$ cat src/rtl/iter_square.sv
// Sequential shift-add squarer: sq_out = x_ip * x_ip, one multiplier bit per clock.
// Optional SQ_OVF_EN adds ovf_out, set when the square does not fit in WIDTH bits.
module iter_square #(
  parameter int unsigned WIDTH = 16,
  parameter int unsigned CNT_W = 5
) (
  input  logic               clk,
  input  logic               rst,
  input  logic               start_ip,
  input  logic [WIDTH-1:0]   x_ip,
  output logic               busy_out,
  output logic               done_out,
  output logic [2*WIDTH-1:0] sq_out
`ifdef SQ_OVF_EN
  ,
  output logic               ovf_out
`endif
);

  localparam int unsigned PW = 2 * WIDTH;

  typedef enum logic [0:0] {
    S_IDLE = 1'b0,
    S_RUN  = 1'b1
  } state_e;

  state_e             state_q, state_d;
  logic [PW-1:0]      acc_q, acc_d;
  logic [PW-1:0]      mcand_q, mcand_d;
  logic [WIDTH-1:0]   mplr_q, mplr_d;
  logic [CNT_W-1:0]   count_q, count_d;
  logic [PW-1:0]      sq_q, sq_d;
  logic               done_q, done_d;
  logic               busy_q, busy_d;
  logic [PW-1:0]      sum_c;
  logic               last_c;
`ifdef SQ_OVF_EN
  logic               ovf_q, ovf_d;
`endif

  assign sum_c  = acc_q + (mplr_q[0] ? mcand_q : '0);
  assign last_c = (count_q == CNT_W'(WIDTH - 1));

  // State and datapath registers; reset overrides everything, including a run in flight.
  always_ff @(posedge clk) begin
    if (rst) begin
      state_q <= S_IDLE;
      acc_q   <= '0;
      mcand_q <= '0;
      mplr_q  <= '0;
      count_q <= '0;
      sq_q    <= '0;
      done_q  <= 1'b0;
      busy_q  <= 1'b0;
`ifdef SQ_OVF_EN
      ovf_q   <= 1'b0;
`endif
    end else begin
      state_q <= state_d;
      acc_q   <= acc_d;
      mcand_q <= mcand_d;
      mplr_q  <= mplr_d;
      count_q <= count_d;
      sq_q    <= sq_d;
      done_q  <= done_d;
      busy_q  <= busy_d;
`ifdef SQ_OVF_EN
      ovf_q   <= ovf_d;
`endif
    end
  end

  // Next-state logic.
  always_comb begin
    state_d = state_q;
    case (state_q)
      S_IDLE:  if (start_ip) state_d = S_RUN;
      S_RUN:   if (last_c)   state_d = S_IDLE;
      default: state_d = S_IDLE;
    endcase
  end

  // Datapath and output next values; done is a single-cycle pulse by default.
  always_comb begin
    acc_d   = acc_q;
    mcand_d = mcand_q;
    mplr_d  = mplr_q;
    count_d = count_q;
    sq_d    = sq_q;
    done_d  = 1'b0;
    busy_d  = busy_q;
`ifdef SQ_OVF_EN
    ovf_d   = ovf_q;
`endif
    case (state_q)
      S_IDLE: begin
        if (start_ip) begin
          mcand_d = PW'(x_ip);
          mplr_d  = x_ip;
          acc_d   = '0;
          count_d = '0;
          busy_d  = 1'b1;
        end
      end
      S_RUN: begin
        acc_d   = sum_c;
        mcand_d = mcand_q << 1;
        mplr_d  = mplr_q >> 1;
        count_d = count_q + CNT_W'(1);
        if (last_c) begin
          sq_d   = sum_c;
          done_d = 1'b1;
          busy_d = 1'b0;
`ifdef SQ_OVF_EN
          ovf_d  = |sum_c[PW-1:WIDTH];
`endif
        end
      end
      default: ;
    endcase
  end

  assign busy_out = busy_q;
  assign done_out = done_q;
  assign sq_out   = sq_q;
`ifdef SQ_OVF_EN
  assign ovf_out  = ovf_q;
`endif

endmodule

$ cat config.mk
export PLATFORM = ihp-sg13g2
export DESIGN_NAME = iter_square
export DESIGN_NICKNAME = d
export VERILOG_FILES = /design/src/rtl/iter_square.sv
export SDC_FILE = /design/constraint.sdc
export NUM_CORES = 1
export LEC_CHECK = 0
export BUFFER_PORTS_ARGS = -buffer_cell sg13g2_buf_4
export CAP_MARGIN = 5
export CORE_MARGIN = 18
export CORE_UTILIZATION = 56
export CTS_CLUSTER_SIZE = 8
export DETAILED_ROUTE_END_ITERATION = 8
export PLACE_DENSITY = 0.79
export REMOVE_ABC_BUFFERS = 1
export SLEW_MARGIN = 30
export SYNTH_ARGS = -nofsm -noshare
export SYNTH_HDL_FRONTEND = slang
export SYNTH_SLANG_ARGS = --single-unit
$ cat constraint.sdc
create_clock -name clk -period 1.7 [get_ports clk]
set_input_delay 0.34 -clock clk [delete_from_list [all_inputs] [get_ports clk]]
set_output_delay 0.34 -clock clk [all_outputs]
set_load 0.05 [all_outputs]
==> metrics.csv, run 1 <==
stage;metric;value;unit
yosys;share of Yosys cell area claimed by the top area cell type;37.4;%
setup_path;crit path kind;reg -> reg;
sta;clk_skew;7.66;ps
sta;period utilisation layout;125;%
pwr;Switching Fraction;17.5;%
yosys;top cells by area, synth;dfrbpq_1 (37%), nand2_1 (8.0%), a21oi_1 (7.7%);
clocking;clk slew on worst S/H paths;30;ps
sta;final setup violation count;44;
pwr;Seq pwr share;47.2;%
clocking;TritonCTS Buffers;49;
floorplanning;n_taps;0;
clocking;CTS tree;built;
grt;GRT Max-Usage Layer;Metal2;
floorplanning;Rows;44;
detailed_routing;vias;9615;
setup_path;startpoint type of the worst setup path;flop;
finish;proportion of layout cells with a drive suffix above 1;14.4;%
pwr;Leak;576;nW
floorplanning;Top-Level Pins;53;
run_status;failing checks;fanout limit, setup timing;
finish;fin nets;1647;
yosys;leading area contributor after synthesis;dfrbpq_1;
yosys;Cell variety after synth;32;
pwr;Clk pwr share;47.4;%
yosys;sequential share of the synthesized area;37.4;%
detailed_routing;Remaining DRCs;0;
finish;# diodes;0;
clocking;clk sinks;120;
worst_hold_path;Hold Path Class;in -> reg;
run_status;status;complete, but fails checks;
detailed_routing;Pre-antenna DRT Iters;5;
sta;final hold violations;0;
detailed_routing;total wire length;36300;um
sta;Worst Setup Slack, final;-429;ps
grt;grt ovf;0;
grt;first-pass GRT wire length;57200;um
placed_design;pre-CTS setup slack;-393;ps
setup_path;Worst Setup End Kind;flop;
floorplanning;Die X;204;um
finish;area grow syn2layout;32.6;%
pwr;Tot Pwr;8.32;mW
yosys;Netlist Area Pre-Place;15700;um^2
grt;antenna violations before repair;0;
sta;RSZ-0062 raised after global routing;yes;
floorplanning;die footprint;41500;um^2
grt;largest net degree at the start of global routing;17;
placed_design;port bufs;52;
grt;number of global-route vias before repair;9131;
pwr;Comb power frac;5.5;%
clocking;clock root buffer master;buf_8;
sta;Peak Freq;470;MHz
pwr;total power per unit cell area;399;nW/um^2
grt;GRT Metal3 Usage;16.3;%
floorplanning;height of the die;204;um
finish;Cell Count, Final, Fillers Out;1634;
setup_path;Worst EP arrival;2380;ps
grt;Metal2 Track Usage GR;31.0;%
pwr;internal power;6.86;mW
yosys;Cells after Synth;1177;
floorplanning;Initial Util;56.6;%
grt;Metal4 usage in global routing;0.753;%
sta;max-fanout violation count;1;
sta;Max Slew Vio Count;0;
sta;fin crit period;2130;ps
pwr;peak supply drop;17.4;mV
clocking;H-tree Lvls;5;
placed_design;Placed Instances;1530;
pwr;Psw;1.46;mW
sta;worst slew pin tran;283;ps
clocking;clock tree buffer depth;3;
detailed_routing;wire per inst;22.2;um
yosys;synthesized area per cell;13.4;um^2
sta;max_slew headroom;88.7;%
flow_run;max-cap violations;0;
grt;GRT Total Usage;11.6;%
yosys;synth warn;1;
placed_design;final RePlAce weighted congestion;0.504;
detailed_routing;drt via density;5.88;
setup_path;CP max FO;3;
yosys;register bit total from synthesis;120;
setup_path;Req. time, crit path;1950;ps
detailed_routing;Final ANT Viol Nets;0;
clocking;later-pin clock latency in the skew report;370;ps
detailed_routing;DRT iter0 DRCs;716;
placed_design;DP HPWL;25500;um
sta;Sum Neg Setup Slack;-11070;ps
floorplanning;core area;27800;um^2
## area by class of cell
cell class / instances / area (um^2)
inverter: 55 / 310
fill: 1263 / 6920
tie: 120 / 871
sequential: 120 / 5900
clock buffer: 49 / 1500
multi-input combinational: 882 / 8560
timing repair buffer: 400 / 3680
clock inverter: 8 / 43.5
## worst max-delay path, stage by stage, from the launching register on
cell and delay [ps]:
dfrbpq_1 180, a22oi_1 90, buf_1 90, o21ai_1 130
nand3_1 130, a221oi_1 200, a221oi_1 170, o21ai_1 190
nand4_1 130, buf_2 120, a221oi_1 130, o21ai_1 110
buf_2 110, a21oi_2 70, nand3b_1 80, and2_1 90
## logic make-up after synthesis
group,count (synthesis),share of synthesized area (%)
muxes,24,2.77
AOI/OAI and AO/OA,293,18.3
other,1,0.0461
and+or+nand+nor,505,26.2
xor gates and xnor gates,60,5.53
DFF,120,37.4
buffers and inverters,174,9.85
## registers in the layout, summed over array words and instances, names as in the netlist
name	cells
state_q	1
sq_out	32
done_out	1
mplr_q	16
busy_out	1
count_q	5
mcand_q	32
acc_q	32
## path summary, 6_finish.rpt
kind              from   endpoint  slack (ps)  cells past startpoint
min                rst  mplr_q[1]         150                      2
min reg2reg  mplr_q[2]  mplr_q[1]         290                      2
max reg2reg   acc_q[0]  acc_q[31]        -430                     15
max           acc_q[0]  acc_q[31]        -430                     15
## layout by cell type, fill, tap and decap left out, drive strengths merged, types with 11 or more instances in the layout
cell type / netlist / final
buf: 119 / 449
nand2: 173 / 173
nor2: 139 / 139
a21oi: 133 / 133
tiehi: 1 / 120
dfrbpq: 120 / 120
o21ai: 96 / 96
inv: 55 / 63
nor3: 57 / 57
xnor2: 44 / 44
nand3: 37 / 37
a22oi: 27 / 27
mux2: 24 / 24
nor2b: 22 / 22
a221oi: 19 / 19
a21o: 18 / 18
xor2: 16 / 16
nand4: 14 / 14
and2: 14 / 14
or2: 12 / 12
nand2b: 11 / 11
## synthesized netlist by cell type
| cell type | number |
|---|---|
| a21o_1 | 18 |
| a21oi_1 | 133 |
| a221oi_1 | 19 |
| a22oi_1 | 27 |
| and2_1 | 13 |
| and2_2 | 1 |
| and3_1 | 5 |
| buf_1 | 86 |
| buf_2 | 5 |
| buf_4 | 10 |
| buf_8 | 18 |
| dfrbpq_1 | 120 |
| inv_1 | 51 |
| inv_2 | 3 |
| inv_4 | 1 |
| mux2_1 | 24 |
| nand2_1 | 173 |
| nand2b_1 | 11 |
| nand3_1 | 37 |
| nand3b_1 | 9 |
| nand4_1 | 14 |
| nor2_1 | 139 |
| nor2b_1 | 22 |
| nor3_1 | 57 |
| nor4_1 | 10 |
| o21ai_1 | 96 |
| or2_1 | 11 |
| or2_2 | 1 |
| or3_1 | 2 |
| tiehi | 1 |
| xnor2_1 | 44 |
| xor2_1 | 16 |
## routing by layer
layer	vias up	wire length (um)
Metal4	2	2900
Metal2	4254	19000
Metal1	4843	-
Metal3	516	14400
Metal5	-	3
## metrics by stage
| step | hold WS (ps) | util [%] | area (um^2) |
|---|---|---|---|
| 3_5_place_dp | 290 | 66.2 | 18400 |
| 2_1_floorplan | 264 | - | 15400 |
| 5_1_grt | 129 | 75.1 | 20900 |
| 3_3_place_gp | 279 | 66.2 | 18400 |
| 4_1_cts | 131 | 74.2 | 20600 |
| 6_report | 149 | 75.1 | 20900 |
## power groups by stage
stage,Clock [mW],Combinational [mW],Sequential (mW)
floorplan,0,0.165,3.98
global placement,0,0.402,3.95
detailed placement,0,0.412,3.95
CTS,3.97,0.430,3.92
global route,4.14,0.497,3.93
finish,3.94,0.454,3.93
## timing repair
| item | CTS | global route |
|---|---|---|
| setup buffers | 58 | 24 |
| hold buffers | 0 | 0 |
| endpoints found under the setup margin | 39 | 56 |
| resized for setup | 63 | 53 |
| pin swaps | 85 | 69 |
(Power assumes the default switching activity.)
==> run 2, diff against run 1 <==
==> constraint.sdc (replaced) <==
create_clock -name clk -period 1.7 [get_ports clk]
set_input_delay 0.255 -clock clk [delete_from_list [all_inputs] [get_ports clk]]
set_output_delay 0.255 -clock clk [all_outputs]
set_load 0.05 [all_outputs]
==> metrics.csv, run 2 (synthesized netlist as in run 1, its figures left out) <==
stage;metric;value;unit;change
setup_path;crit path kind;reg -> reg;;unchanged
detailed_routing;DRT iter0 DRCs;737;;was 716
placed_design;DP HPWL;25100;um;was 25,500 um
detailed_routing;Pre-antenna DRT Iters;5;;unchanged
setup_path;Req. time, crit path;1930;ps;was 1950 ps
sta;RSZ-0062 raised after global routing;yes;;unchanged
setup_path;r2r endpoint;acc_q[29];;was acc_q[31]
setup_path;worst reg-to-reg setup slack;-650;ps;was -430 ps
clocking;H-tree Lvls;5;;unchanged
pwr;Leak;577;nW;was 576 nW
sta;period utilisation layout;138;%;was 125%
flow_run;max-cap violations;0;;unchanged
setup_path;startpoint type of the worst setup path;flop;;unchanged
grt;number of global-route vias before repair;9274;;was 9,131
detailed_routing;Remaining DRCs;0;;unchanged
floorplanning;Top-Level Pins;53;;unchanged
worst_hold_path;Hold Crit Start;rst;;unchanged
sta;Worst Setup Slack, final;-648;ps;was -429 ps
sta;final setup violation count;46;;was 44
setup_path;worst r2r path cells;13;;was 15
pwr;peak supply drop;9.53;mV;was 17.4 mV
floorplanning;height of the die;204;um;unchanged
placed_design;final RePlAce weighted congestion;0.510;;was 0.504
placed_design;pre-CTS setup slack;-416;ps;was -393 ps
sta;max_slew headroom;87.6;%;was 88.7%
run_status;status;complete, but fails checks;;unchanged
floorplanning;n_taps;0;;unchanged
grt;GRT Total Usage;11.7;%;was 11.6%
clocking;cts hold-fix bufs;0;;unchanged
grt;antenna violations before repair;0;;unchanged
clocking;TritonCTS Buffers;49;;unchanged
clocking;clk sinks;120;;unchanged
pwr;total power per unit cell area;398;nW/um^2;was 399 nW/um^2
grt;largest net degree at the start of global routing;17;;unchanged
sta;max-fanout violation count;1;;unchanged
finish;area grow syn2layout;33.1;%;was 32.6%
worst_hold_path;hold depth;2;;unchanged
run_status;failing checks;fanout limit, setup timing;;unchanged
setup_path;Buf/Inv on CP;1;;was 3
grt;first-pass GRT wire length;57900;um;was 57,200 um
worst_hold_path;Hold Path Class;in -> reg;;unchanged
detailed_routing;total wire length;36100;um;was 36,300 um
detailed_routing;wire per inst;22.2;um;about the same
setup_path;r2r startpoint;acc_q[0];;unchanged
floorplanning;Rows;44;;unchanged
setup_path;CP cell instances;a22oi_1, o21ai_1, nand3_1, a221oi_1, a221oi_1, buf_2, o21ai_1, nand4_1, a221oi_1, o21ai_1, and2_2, xnor2_1, o21ai_1;;was a22oi_1, buf_1, o21ai_1, nand3_1, a221oi_1, a221oi_1, o21ai_1, nand4_1, buf_2, a221oi_1, o21ai_1, buf_2, a21oi_2, nand3b_1, and2_1
setup_path;Worst Setup End Kind;flop;;unchanged
placed_design;port bufs;52;;unchanged
detailed_routing;vias;9683;;was 9,615
detailed_routing;Final ANT Viol Nets;0;;unchanged
detailed_routing;drt via density;5.94;;was 5.88
clocking;later-pin clock latency in the skew report;370;ps;about the same
finish;fin nets;1643;;was 1,647
setup_path;CP peak stage delay;250;ps;was 200 ps
sta;clk_skew;6.53;ps;was 7.66 ps
setup_path;Worst EP arrival;2580;ps;was 2380 ps
finish;# diodes;0;;unchanged
worst_hold_path;hold endpoint;mcand_q[31];;was mplr_q[1]
finish;commonest cells after routing, fill and taps aside;buf_1 (278), nand2_1 (165), nor2_1 (131);;was buf_1 (280), nand2_1 (169), nor2_1 (127)
clocking;clk slew on worst S/H paths;20;ps;was 30 ps
sta;final hold violations;0;;unchanged
floorplanning;Initial Util;56.6;%;unchanged
setup_path;Crit path max-delay family;compound AO/OA/AOI/OAI gates;;unchanged
setup_path;CP max FO;2;;was 3
finish;commonest non-fill, non-tap cell in the layout;buf_1;;unchanged
sta;Peak Freq;426;MHz;was 470 MHz
pwr;Tot Pwr;8.34;mW;was 8.32 mW
sta;Max Slew Vio Count;0;;unchanged
clocking;clock root buffer master;buf_8;;unchanged
sta;worst slew pin tran;311;ps;was 283 ps
grt;grt ovf;0;;unchanged
setup_path;most frequent CP cell;o21ai_1;;
floorplanning;die footprint;41500;um^2;unchanged
setup_path;critical path's slowest cell;a221oi_1;;unchanged
clocking;CTS tree;built;;unchanged
floorplanning;core area;27800;um^2;unchanged
clocking;clock tree buffer depth;3;;unchanged
finish;proportion of layout cells with a drive suffix above 1;14.7;%;was 14.4%
sta;fin crit period;2350;ps;was 2130 ps
floorplanning;Die X;204;um;unchanged
run 2: report_power, final:
| part | switching, mW | internal, mW | total, mW |
|---|---|---|---|
| sequential | 0.0297 | 3.89 | 3.92 |
| clock | 1.14 | 2.80 | 3.94 |
| combinational | 0.288 | 0.191 | 0.478 |
run 2: how the worst max path moves through the flow:
stage	startpoint	to	depth (start not counted)
finish	acc_q[0]	acc_q[29]	13
global placement	mplr_q[0]	acc_q[29]	13
detailed placement	mplr_q[0]	sq_out[30]	14
floorplan	state_q	sq_out[31]	8
CTS	acc_q[1]	acc_q[29]	13
global route	acc_q[0]	acc_q[29]	14
run 2: repair_timing:
| item | CTS | global route |
|---|---|---|
| resized for setup | 62 | 56 |
| pin swaps | 81 | 76 |
| setup buffers | 46 | 23 |
| setup endpoints to repair | 40 | 54 |
run 2: metrics by stage:
stage               util, %  TNS (ps)  instances  hold WS [ps]  area [um^2]
CTS                    74.4     -9180       1628          59.9        20700
floorplan                 -   -126050       1177           264        15400
finish                 75.4    -16350       1630          71.0        21000
global placement       66.5     -6770       1535           283        18500
detailed placement     66.5     -9120       1535           288        18500
global route           75.4    -20840       1630          55.1        21000
run 2: cell type report:
| cell class | count | area, um^2 |
|---|---|---|
| Tie cell | 120 | 871 |
| Fill cell | 1230 | 6830 |
| Timing Repair Buffer | 396 | 3730 |
| Clock inverter | 8 | 43.5 |
| Multi-Input combinational cell | 882 | 8590 |
| Inverter | 55 | 310 |
| Clock buffer | 49 | 1500 |
| Sequential cell | 120 | 5900 |
run 2: per-layer routing:
metal,wire length [um],part of all wire (%),up-vias,global-route usage (%)
Metal5,30,0.083,-,0
Metal4,3260,9.0,4,0.689
Metal3,14200,39,524,16.5
Metal1,-,-,4855,-
Metal2,18700,52,4300,31.4
==> run 3, diff against run 2 <==
--- a/config.mk
+++ b/config.mk
@@ -9,9 +9,10 @@
 export CAP_MARGIN = 5
 export CORE_MARGIN = 18
 export CORE_UTILIZATION = 56
+export CTS_BUF_LIST = sg13g2_buf_16
 export CTS_CLUSTER_SIZE = 8
 export DETAILED_ROUTE_END_ITERATION = 8
-export PLACE_DENSITY = 0.79
+export PLACE_DENSITY = 0.81
 export REMOVE_ABC_BUFFERS = 1
 export SLEW_MARGIN = 30
 export SYNTH_ARGS = -nofsm -noshare
==> metrics.csv, run 3 (synthesized netlist as in run 1, its figures left out) <==
stage;metric;value;unit;change
run_status;status;complete, but fails checks;;unchanged
run_status;failing checks;fanout limit, setup timing;;unchanged
pwr;Leak;564;nW;was 577 nW
flow_run;max-cap violations;0;;unchanged
pwr;peak supply drop;17.9;mV;was 9.53 mV
placed_design;port bufs;52;;unchanged
floorplanning;die footprint;41500;um^2;unchanged
floorplanning;n_taps;0;;unchanged
floorplanning;Die X;204;um;unchanged
floorplanning;height of the die;204;um;unchanged
detailed_routing;Pre-antenna DRT Iters;4;;was 5
finish;commonest non-fill, non-tap cell in the layout;buf_1;;unchanged
grt;Metal4 usage in global routing;0.646;%;was 0.689%
finish;Sequential Area;5890;um^2;was 5900 um^2
floorplanning;Top-Level Pins;53;;unchanged
clocking;CTS tree;built;;unchanged
finish;area grow syn2layout;36.5;%;was 33.1%
clocking;clk sinks;120;;unchanged
grt;grt ovf;0;;unchanged
setup_path;Worst Setup End Kind;flop;;unchanged
floorplanning;Rows;44;;unchanged
setup_path;Req. time, crit path;1850;ps;was 1930 ps
detailed_routing;Final ANT Viol Nets;0;;unchanged
setup_path;worst r2r path cells;16;;was 13
floorplanning;Initial Util;56.6;%;unchanged
setup_path;r2r endpoint;sq_out[30];;was acc_q[29]
placed_design;DP Area;18500;um^2;about the same
floorplanning;core area;27800;um^2;unchanged
setup_path;r2r startpoint;mcand_q[0];;was acc_q[0]
grt;antenna violations before repair;0;;unchanged
sta;Sum Neg Setup Slack;-12400;ps;was -16,350 ps
detailed_routing;total wire length;36900;um;was 36,100 um
grt;GRT Total Usage;11.5;%;was 11.7%
detailed_routing;vias;9917;;was 9,683
grt;largest net degree at the start of global routing;17;;unchanged
sta;final hold violations;0;;unchanged
pwr;total power per unit cell area;463;nW/um^2;was 398 nW/um^2
detailed_routing;Remaining DRCs;0;;unchanged
sta;hold_ws;166;ps;was 71.0 ps
worst_hold_path;hold endpoint;mcand_q[0];;was mcand_q[31]
sta;Worst Setup Slack, final;-475;ps;was -648 ps
sta;Peak Freq;460;MHz;was 426 MHz
sta;RSZ-0062 raised after global routing;yes;;unchanged
grt;Metal2 Track Usage GR;31.9;%;was 31.4%
grt;GRT Metal3 Usage;15.5;%;was 16.5%
sta;worst slew pin tran;297;ps;was 311 ps
sta;max-fanout violation count;1;;unchanged
sta;Max Slew Vio Count;0;;unchanged
finish;fin nets;1645;;was 1,643
clocking;clock root buffer master;buf_16;;was buf_8
finish;area of the multi-input gates;8560;um^2;was 8590 um^2
finish;# diodes;0;;unchanged
grt;first-pass GRT wire length;57000;um;was 57,900 um
worst_hold_path;Hold Crit Start;x_ip[0];;was rst
sta;max_slew headroom;88.2;%;was 87.6%
setup_path;worst reg-to-reg setup slack;-480;ps;was -650 ps
sta;fin crit period;2180;ps;was 2350 ps
detailed_routing;drt via density;6.08;;was 5.94
sta;final setup violation count;44;;was 46
sta;clk_skew;5.24;ps;was 6.53 ps
setup_path;CP max FO;4;;was 2
placed_design;final RePlAce weighted congestion;0.500;;was 0.510
setup_path;Worst EP arrival;2330;ps;was 2580 ps
sta;period utilisation layout;128;%;was 138%
setup_path;startpoint type of the worst setup path;flop;;unchanged
grt;GRT Max-Usage Layer;Metal2;;unchanged
finish;proportion of layout cells with a drive suffix above 1;13.7;%;was 14.7%
clocking;clock tree buffer depth;3;;unchanged
finish;commonest cells after routing, fill and taps aside;buf_1 (282), nand2_1 (167), nor2_1 (134);;was buf_1 (278), nand2_1 (165), nor2_1 (131)
finish;Fill cells;1189;;was 1,230
worst_hold_path;hold depth;3;;was 2
detailed_routing;wire per inst;22.6;um;was 22.2 um
clocking;H-tree Lvls;5;;unchanged
finish;design area;21500;um^2;was 21,000 um^2
grt;number of global-route vias before repair;9001;;was 9,274
worst_hold_path;Hold Path Class;in -> reg;;unchanged
clocking;later-pin clock latency in the skew report;290;ps;was 370 ps
clocking;TritonCTS Buffers;49;;unchanged
placed_design;DP HPWL;25900;um;was 25,100 um
setup_path;crit path kind;reg -> reg;;unchanged
clocking;clk slew on worst S/H paths;20;ps;about the same
detailed_routing;DRT iter0 DRCs;779;;was 737
==> run 3: cell count changes in the layout (fill, tap and decap cells not counted), sizes merged <==
cell | previous run | this run
buf | 445 | 447
==> run 3: worst max-delay path, stage by stage, from the launching register on <==
cell      delay (ps)
dfrbpq_1         180
a22oi_1           90
o21ai_1          160
buf_1            120
and3_1           130
a22oi_1          130
o21ai_1          140
buf_2            130
a22oi_1           70
o21ai_1          200
buf_1            140
a21oi_2           60
o21ai_1           90
buf_2            110
and3_1           130
o21ai_1           70
a21oi_1           80
==> run 3: cell type report <==
cell class	count	share of cell area (%)
Sequential cell	120	27.4
Clock buffer	49	10.3
Multi-Input combinational cell	882	39.9
Inverter	55	1.44
Tie cell	120	4.06
Clock inverter	8	0.203
Timing Repair Buffer	398	16.7
==> run 3: through the flow <==
stage	instances	util (%)	setup slack [ps]	power [mW]
after floorplan	1177	-	-2200	4.15
after global placement	1538	66.5	-382	4.35
after detailed placement	1538	66.5	-470	4.36
after CTS	1619	76.0	-375	9.93
after global routing	1632	77.3	-590	10.2
final	1632	77.3	-475	9.94
==> run 3: worst max-delay path by stage <==
stage                           from    endpoint  slack, ps  depth (start not counted)
final                     mcand_q[0]  sq_out[30]       -480                         16
after global routing        acc_q[9]   acc_q[29]       -590                         13
after CTS                 mcand_q[0]   acc_q[29]       -370                         13
after detailed placement   mplr_q[0]  sq_out[31]       -470                         12
after global placement     mplr_q[0]   acc_q[29]       -380                         12
after floorplan              state_q  sq_out[31]      -2200                          8
==> run 3: what timing repair did <==
action,4_1_cts,5_1_grt
setup endpoints to repair,44,51
pin swaps,85,61
hold buffers,0,0
gates resized for setup,41,55
setup buffers,30,18
==> run 3: power by group <==
part | switching (mW) | internal (mW)
clock | 1.37 | 4.18
combinational | 0.281 | 0.174
sequential | 0.0310 | 3.90
total | 1.69 | 8.25
==> run 3: routing by layer <==
layer   wire, um  vias to the layer above  share of wire, %
Metal1         -                     4860                 -
Metal2     19300                     4398                52
Metal3     13800                      653                38
Metal4      3680                        6                10
Metal5        28                        -             0.076
